$ cat config.mk
export PLATFORM = ihp-sg13g2
export DESIGN_NAME = peridot_csr_spi_bytemaster
export DESIGN_NICKNAME = d
export VERILOG_FILES = /design/src/rtl/peridot_csr_spi_bytemaster.sv
export SDC_FILE = /design/constraint.sdc
export NUM_CORES = 1
export LEC_CHECK = 0
export ABC_AREA = 1
export BUFFER_PORTS_ARGS = -buffer_cell sg13g2_buf_4
export CAP_MARGIN = 10
export CELL_PAD_IN_SITES_DETAIL_PLACEMENT = 0
export CELL_PAD_IN_SITES_GLOBAL_PLACEMENT = 1
export CORE_MARGIN = 25
export CORE_UTILIZATION = 39
export DETAILED_ROUTE_END_ITERATION = 6
export PLACE_DENSITY = 0.84
export SYNTH_ARGS = -nofsm -noshare
export SYNTH_HDL_FRONTEND = slang
export SYNTH_SLANG_ARGS = --single-unit
$ cat constraint.sdc
create_clock -name clock_sig -period 1.5 [get_ports clock_sig]
set_clock_uncertainty 0.05 [all_clocks]
set_input_delay 0.375 -clock clock_sig [delete_from_list [all_inputs] [get_ports clock_sig]]
set_output_delay 0.375 -clock clock_sig [all_outputs]
set_load 0.1 [all_outputs]
$ cat src/rtl/peridot_csr_spi_bytemaster.sv
// Byte-wide SPI master (mode 0, MSB first) behind a single 32-bit control register.
// Host owns select level; each start write shifts one byte out and one byte in.
module peridot_csr_spi_bytemaster #(
  parameter int unsigned CLOCK_DIVIDER = 2
) (
  input  logic        clock_sig,
  input  logic        reset_sig,
  input  logic        ctrl_write,
  input  logic [31:0] ctrl_writedata,
  output logic [31:0] ctrl_readdata,
  output logic        spi_ss_n,
  output logic        spi_sclk,
  output logic        spi_mosi,
  input  logic        spi_miso
);

  typedef enum logic [1:0] {
    IDLE     = 2'd0,
    SHIFT_LO = 2'd1,
    SHIFT_HI = 2'd2
  } state_e;

  localparam logic [7:0] DIV_LAST = 8'(CLOCK_DIVIDER - 1);

  state_e     state_q, state_d;
  logic [7:0] div_q, div_d;
  logic [2:0] bit_q, bit_d;
  logic [7:0] tx_q, tx_d;
  logic [7:0] rx_q, rx_d;
  logic [7:0] rxd_q, rxd_d;
  logic       sso_q, sso_d;
  logic       mosi_q, mosi_d;
  logic       rdy;

  always_ff @(posedge clock_sig or posedge reset_sig) begin
    if (reset_sig) begin
      state_q <= IDLE;
      div_q   <= '0;
      bit_q   <= '0;
      tx_q    <= '0;
      rx_q    <= '0;
      rxd_q   <= '0;
      sso_q   <= 1'b0;
      mosi_q  <= 1'b0;
    end else begin
      state_q <= state_d;
      div_q   <= div_d;
      bit_q   <= bit_d;
      tx_q    <= tx_d;
      rx_q    <= rx_d;
      rxd_q   <= rxd_d;
      sso_q   <= sso_d;
      mosi_q  <= mosi_d;
    end
  end

  always_comb begin
    state_d = state_q;
    div_d   = div_q;
    bit_d   = bit_q;
    tx_d    = tx_q;
    rx_d    = rx_q;
    rxd_d   = rxd_q;
    sso_d   = sso_q;
    mosi_d  = mosi_q;
    unique case (state_q)
      IDLE: begin
        if (ctrl_write) begin
          sso_d = ctrl_writedata[8];
          if (ctrl_writedata[9]) begin
            tx_d    = ctrl_writedata[7:0];
            mosi_d  = ctrl_writedata[7];
            div_d   = DIV_LAST;
            bit_d   = 3'd7;
            state_d = SHIFT_LO;
          end
        end
      end
      SHIFT_LO: begin
        if (div_q == 8'd0) begin
          div_d   = DIV_LAST;
          rx_d    = {rx_q[6:0], spi_miso};
          state_d = SHIFT_HI;
        end else begin
          div_d = div_q - 8'd1;
        end
      end
      SHIFT_HI: begin
        if (div_q == 8'd0) begin
          div_d = DIV_LAST;
          // MOSI keeps the last bit after the final falling edge
          if (bit_q == 3'd0) begin
            rxd_d   = rx_q;
            state_d = IDLE;
          end else begin
            bit_d   = bit_q - 3'd1;
            tx_d    = {tx_q[6:0], 1'b0};
            mosi_d  = tx_q[6];
            state_d = SHIFT_LO;
          end
        end else begin
          div_d = div_q - 8'd1;
        end
      end
      default: state_d = IDLE;
    endcase
  end

  assign rdy           = (state_q == IDLE);
  assign ctrl_readdata = {22'd0, rdy, sso_q, rxd_q};
  assign spi_ss_n      = ~sso_q;
  assign spi_sclk      = (state_q == SHIFT_HI);
  assign spi_mosi      = mosi_q;

endmodule
# == Word-level counts from Yosys, hierarchy flattened ==
# Cells that the tools add are included.
# op_classes
mux,25
n_reduce_logical,12
n_div,0
bitwise_logic,1
order_cmp,0
add_sub_neg,2
multipliers,0
n_eq_ne,7
shift,0
# op_table
cell,n
two-way mux 7 bit,4
two-way mux 8 bit,3
case mux 8 bit (2 select lines),1
case mux 7 bit (2 select lines),1
two-way mux 3 bit,4
logical NOT 8 bit,1
two-way mux 2 bit,4
inequality test 2 bit (second input constant),4
subtractor 8 x 1 -> 8 bit (second input constant),1
case mux 2 bit (3 select lines),1
case mux 3 bit (2 select lines),1
AND reduction 3 bit,2
two-way mux 1 bit,5
AND reduction 5 bit,1
AND reduction 2 bit,2
AND reduction 4 bit,1
nonzero test 2 bit,2
logical NOT 3 bit,1
subtractor 3 x 1 -> 3 bit (second input constant),1
equality test 2 x 1 -> 1 bit (second input constant),1
equality test 2 bit (second input constant),1
logical NOT 2 bit,1
inequality test 2 x 1 -> 1 bit (second input constant),1
case mux 1 bit (2 select lines),1
2 further kinds,2
# word_totals
elab_cells,55
latch_bits,0
register_bits,38
ram_bits,0
memories,0
mem_bits_ro,0
input_bits,36

# == Depth between registers and ports, before layout ==
# Gate-level depths: netlist of run 1.
# depth
depth_word,4
mapped_depth,9
depth_no_buf,8

# == Worst setup path after synthesis of run 1 ==
# No wires, ideal clock.
# synth_timing
path_type,register to register
from,register state_q[1]
to,register bit_q[0]
period_less_slack_ns,1.182
setup_ns,0.118
path_buffers,1
t_arrival_ns,1.014
path_slack_ns,0.318
stages_incl_launch_ff,8
path_cell_list,dfrbpq_1 nand2_2 inv_1 nand2_2 nand2_2 buf_4 nand2_1 nand2_1
# synth_via
elab_chain_len,3
# synth_rtl
element,line,text
from (decl),25,"state_e state_q, state_d;"
from (signal assigned),46,state_q <= state_d;
equality test 2 bit (*),-,
via spi_sclk,12,"output logic spi_sclk,"
"inequality test 2 bit (no source line), or another cell as far along",-,
AND reduction 5 bit (no source line),-,
to (signal assigned),48,bit_q <= bit_d;
to (decl),27,"logic [2:0] bit_q, bit_d;"
# The timed path passes the listed nets; every way through them passes the cells marked *.
# A chain may end at the register's enable or synchronous reset.

# == Worst setup path in the final report of run 1 ==
# layout_timing
from,register state_q[1]
to,output spi_sclk
# layout_via
elab_chain_len,1
# layout_rtl
element,line,text
equality test 2 bit,112,assign spi_sclk = (state_q == SHIFT_HI);
to (decl),12,
# No other way between the ends.

==> impl_metrics.toml, run 1 <==
[layout]
diodes = 0
post_route_cells_drive_above_1_share = 0.2045
finalNetCount = 305
area_growth_pct = 14.65
finalInstanceArea_um2 = 4019

[pwr]
power_density_nw_per_um2 = 492.7
peakVddDrop_uv = 6063
leakage_nw = 298.7

[floorplan]
initial_utilization = 0.4107
die_h_um = 144.8
die_x_um = 144.8
core_um2 = 8535
rows = 24
die_area_um2 = 20970
tap_cells = 0
io_pins = 71

[grt]
overflow = 0
grt_max_degree = 9
grt_pass1_vias = 1504
antenna_found_initial = 0
grt_pass1_wl_mm = 9.432
grt_usage = 0.04081

[min_path]
hold_class = "reg2reg"

[timing]
slew-limit-headroom = 0.9042
slew_violations = 0
setup-tns-final_ns = 0
setup_viol = 0
tightest_slew_ns = 0.2401
fin_crit_sh = 0.9251
fmax_mhz = 720.6
fanout_violations = 0
hold_viol_final = 0
fin_crit_ns = 1.388
rsz0062_at_grt = "no"

[critical_path]
cp.arrival_ns = 0.96
rrSetupSlack_ns = 0.30
crit_fanout = 6
worst_setup_path_start_kind = "register"
slowest_stage = "dfrbpq_1"
max_stage_delay_ns = 0.25
critPathKind = "reg2out"
cp-end-kind = "output pin"
worstPathRequired_ns = 1.07
cp_cell_sequence = "nand2_2 -> inv_1 -> buf_4"

[clock_tree]
clock_path_buffers = 2
cts_hold_buf = 0
cts_tree = "done"
clkSinkCount = 38
cts_made_buffers = 9
cts-htree-levels = 3
root_buffer = "buf_4"
clkTransAtPathRegs_ns = 0.04
cts.repair.resized = 0
cts_setup_buffers = 0
insertion_delay_ns = 0.23

[drt]
vias_per_cell = 5.145
vias = 1384
wirelength_mm = 5.991
drt_iter0_drc = 97
antenna_left = 0
topRoutingLayerUsed = "Metal4"
metal2_length_mm = 3.378
drc = 0
wl_per_cell_um = 22.27
wl_metal3_mm = 2.566
drt_pass1_iterations = 4
metal4_length_um = 45

[yosys]
syn_area_per_cell_um2 = 15.65
syn_inst = 224
ys_seq_area_frac = 0.5311
yosys.area.top_type = "dfrbpq_1"
synth-compound-area-share = 0.07501
yosysWarningCount = 1
ys_ff_latch = 38
ys_types = 27
synth_mux_area_frac = 0.03623
synth_area_leaders = "dfrbpq_1, nand2_1, o21ai_1, buf_1, mux2_1"
synth-simple-area-share = 0.2366
synth_xor_area_frac = 0
synth_top_cell_area_share = 0.5311
syn-cell-area_um2 = 3505
synth_comb_area_leader = "simple AND/OR/NAND/NOR gates"

[place]
dpl_cell_area_um2 = 3877
hpwl_mm = 4.846
place.gp.congestion = 0.4816
port_buffers = 26

[flow_run]
maxCapViolCount = 0

[run_status]
status = "completed"
[layer usage]
metal	global-route usage	vias to the layer above
Metal1	-	793
Metal2	0.1061	581
Metal3	0.06213	10
Metal4	0	0
Metal5	0	-
[kinds of logic (layout without fill, tap and decap cells)]
family	Yosys count	count (layout)
simple gates	98	98
other cells	1	22
mux	7	7
flops	38	38
compound gates	27	27
buf+inv	53	77
[cell type report]
class / instances / area, um^2
inverter: 22 / 125.2
multi-input combinational: 132 / 1219
clock inverter: 2 / 10.89
timing repair buffer: 44 / 511.7
sequential: 38 / 1862
clock buffer: 9 / 130.6
tie: 22 / 159.7
fill: 527 / 4516
[Yosys cell counts]
master and n:
nand2b_2 1, a21oi_1 1, dfrbpq_1 38, nand2b_1 1, a221oi_1 1, inv_4 1
nor2b_1 2, nor3_1 1, mux2_1 7, buf_2 2, nor2_1 4, a22oi_1 4
nand3b_1 1, nor4_2 1, tielo 1, buf_4 2, nor2b_2 1, nand2_1 58
nand3_1 13, nor2_2 5, buf_8 3, nand2_2 8, o21ai_1 20, a21oi_2 1
buf_1 24, nand4_1 2, inv_1 21
[layout by cell type (no fill, tap or decap)]
cell / synthesis / final
nor4_2: 1 / 1
buf_4: 2 / 35
inv_1: 21 / 23
o21ai_1: 20 / 20
nand4_1: 2 / 2
nand2b_2: 1 / 1
nor2_1: 4 / 4
nand2_2: 8 / 8
tielo: 1 / 22
mux2_1: 7 / 7
buf_2: 2 / 2
buf_1: 24 / 16
a221oi_1: 1 / 1
nand3_1: 13 / 13
nor2_2: 5 / 5
nor3_1: 1 / 1
nand2_1: 58 / 58
a21oi_1: 1 / 1
nand2b_1: 1 / 1
nand3b_1: 1 / 1
a21oi_2: 1 / 1
inv_4: 1 / 1
nor2b_1: 2 / 2
dfrbpq_1: 38 / 38
a22oi_1: 4 / 4
nor2b_2: 1 / 1
[registers in the layout (all words and copies together) (netlist names)]
| name | cells |
|---|---|
| div_q | 8 |
| rxd_q | 8 |
| spi_mosi | 1 |
| state_q | 2 |
| bit_q | 3 |
| tx_q | 7 |
| rx_q | 8 |
| sso_q | 1 |
[metrics by stage]
step / utilization / total power [mW] / cells / hold slack [ns] / setup slack (ns)
floorplan: - / 1.522 / 245 / 0.2149 / 0.2063
global route: 0.4709 / 2.052 / 269 / 0.2422 / 0.01051
global placement: 0.4543 / 1.541 / 258 / 0.2249 / 0.2236
CTS: 0.4709 / 1.994 / 269 / 0.2441 / 0.1034
finish: 0.4709 / 1.980 / 269 / 0.2396 / 0.1123
detailed placement: 0.4543 / 1.543 / 258 / 0.2319 / 0.2061
[path summary, 6_finish.rpt]
check | start | endpoint | depth (start not counted)
worst max-delay path | state_q[1] | spi_sclk | 3
worst min-delay path | tx_q[5] | tx_q[5] | 2
worst max register to register | state_q[1] | tx_q[1] | 8
worst min register to register | tx_q[5] | tx_q[5] | 2
max in group asynchronous | reset_sig | rx_q[7] | 4
min in group asynchronous | reset_sig | tx_q[1] | 3
[worst max-delay path: cells and delay by family, from the launching register on]
| kind | cells | cell delay [ns] |
|---|---|---|
| buf+inv | 2 | 0.33 |
| simple gates | 1 | 0.15 |
| flops | 1 | 0.25 |
[power breakdown]
group | switching, mW | internal [mW] | total, mW
Clock | 0.227 | 0.224 | 0.451
Sequential | 0.000619 | 1.36 | 1.36
Combinational | 0.142 | 0.0287 | 0.171
Total | 0.370 | 1.61 | 1.98
(Power assumes the default switching activity.)
==> run 2, diff against run 1 <==
--- a/config.mk
+++ b/config.mk
@@ -11,9 +11,10 @@
 export CELL_PAD_IN_SITES_DETAIL_PLACEMENT = 0
 export CELL_PAD_IN_SITES_GLOBAL_PLACEMENT = 1
 export CORE_MARGIN = 25
-export CORE_UTILIZATION = 39
+export CORE_UTILIZATION = 40
+export CTS_BUF_LIST = sg13g2_buf_4 sg13g2_buf_8
 export DETAILED_ROUTE_END_ITERATION = 6
-export PLACE_DENSITY = 0.84
+export PLACE_DENSITY_LB_ADDON = 0.1
 export SYNTH_ARGS = -nofsm -noshare
 export SYNTH_HDL_FRONTEND = slang
 export SYNTH_SLANG_ARGS = --single-unit
==> impl_metrics.toml, run 2 (same netlist as run 1, synthesis figures left out) <==
[run_status]
status = "completed"

[pwr]
peakVddDrop_uv = 8882
leakage_nw = 293.6
power_density_nw_per_um2 = 491.1

[clock_tree]
clock_path_buffers = 2
cts_hold_buf = 0
cts_tree = "done"
root_buffer = "buf_4"
clkSinkCount = 38
cts_made_buffers = 9
cts_setup_buffers = 0
cts-htree-levels = 3
insertion_delay_ns = 0.22
cts.repair.resized = 0
clkTransAtPathRegs_ns = 0.04

[grt]
grt_pass1_vias = 1505
overflow = 0
grt_max_degree = 9
antenna_found_initial = 0
grt_pass1_wl_mm = 9.172
busiest_layer = "Metal2"
grtUsagemetal3 = 0.07243
grtUsagemetal4 = 0
grt_usage = 0.04150
grtUsagemetal2 = 0.09607

[layout]
diodes = 0
fin_util = 0.4772
final_cell_mix = "nand2_1, dfrbpq_1, buf_4"
reg_top3 = "div_q x8, rx_q x8, rxd_q x8"
post_route_cells_drive_above_1_share = 0.2180
finalInstanceArea_um2 = 4032
layout_commonest_cell = "nand2_1"
area_growth_pct = 15.01
finalNetCount = 302

[critical_path]
crit_fanout = 5
regToRegStartpoint = "div_q[0]"
r2r-end = "bit_q[0]"
worst_setup_path_start_kind = "register"
cp-end-kind = "output pin"
critPathKind = "reg2out"
worstPathRequired_ns = 1.07
cp_cell_sequence = "nand2_2 -> inv_1 -> buf_4"
slowest_stage = "dfrbpq_1"
max_stage_delay_ns = 0.24
rrSetupSlack_ns = 0.34
worst-r2r-cell-count = 8
cp.arrival_ns = 0.87

[place]
place.gp.congestion = 0.4899
dpl_cell_area_um2 = 3890
hpwl_mm = 4.630
port_buffers = 26
pre_cts_ws_ns = 0.2272

[timing]
rsz0062_at_grt = "no"
fmax_mhz = 770.4
setup-tns-final_ns = 0
setup_viol = 0
tightest_slew_ns = 0.2454
setup_ws_ns = 0.2020
slew_violations = 0
holdWs_ns = 0.2403
fanout_violations = 0
slew-limit-headroom = 0.9021
fin_crit_ns = 1.298
fin_crit_sh = 0.8653
hold_viol_final = 0

[floorplan]
die_h_um = 143.6
core_um2 = 8448
io_pins = 71
die_area_um2 = 20630
tap_cells = 0
die_x_um = 143.6
initial_utilization = 0.4149
rows = 24

[drt]
wirelength_mm = 5.837
drc = 0
wl_per_cell_um = 21.94
vias_per_cell = 5.203
drt_iter0_drc = 63
antenna_left = 0
drt_pass1_iterations = 4
vias = 1384

[min_path]
hold_start = "rx_q[7]"
holdPathStages = 2
hold_class = "reg2reg"
min_to = "rx_q[7]"

[flow_run]
maxCapViolCount = 0
-- run 2: metrics by stage --
stage | total power, mW | cells
floorplan | 1.522 | 245
global placement | 1.546 | 255
detailed placement | 1.546 | 255
CTS | 1.991 | 266
global route | 2.042 | 266
finish | 1.980 | 266
-- run 2: worst max-delay path: cells and delay by family (launching register included) --
kind / cells / cell delay (ns)
buffers and inverters: 2 / 0.31
DFF: 1 / 0.24
and+or+nand+nor: 1 / 0.11
-- run 2: metal layers --
layer | part of all wire | vias to the layer above | routed length [um]
Metal4 | 0.0067 | 0 | 39
Metal1 | - | 786 | -
Metal3 | 0.48 | 6 | 2828
Metal2 | 0.51 | 592 | 2968
Metal5 | 0 | - | 0
-- run 2: how the worst max path moves through the flow --
stage,cells past startpoint,startpoint,end
finish,3,state_q[1],spi_sclk
floorplan,1,reset_sig,bit_q[0]
global route,3,state_q[1],spi_sclk
detailed placement,8,ctrl_write,tx_q[2]
CTS,3,state_q[1],spi_sclk
global placement,8,ctrl_write,tx_q[1]
-- run 2: cell type report --
type,count,area (um^2)
Fill cell,516,4416
Clock inverter,2,10.89
Timing Repair Buffer,41,524.4
Inverter,22,125.2
Tie cell,22,159.7
Sequential cell,38,1862
Multi-Input combinational cell,132,1219
Clock buffer,9,130.6
-- run 2: power breakdown --
group	internal, mW	switching [mW]	total [mW]
registers	1.36	0.000628	1.36
clock network	0.224	0.224	0.448
logic	0.0320	0.141	0.173
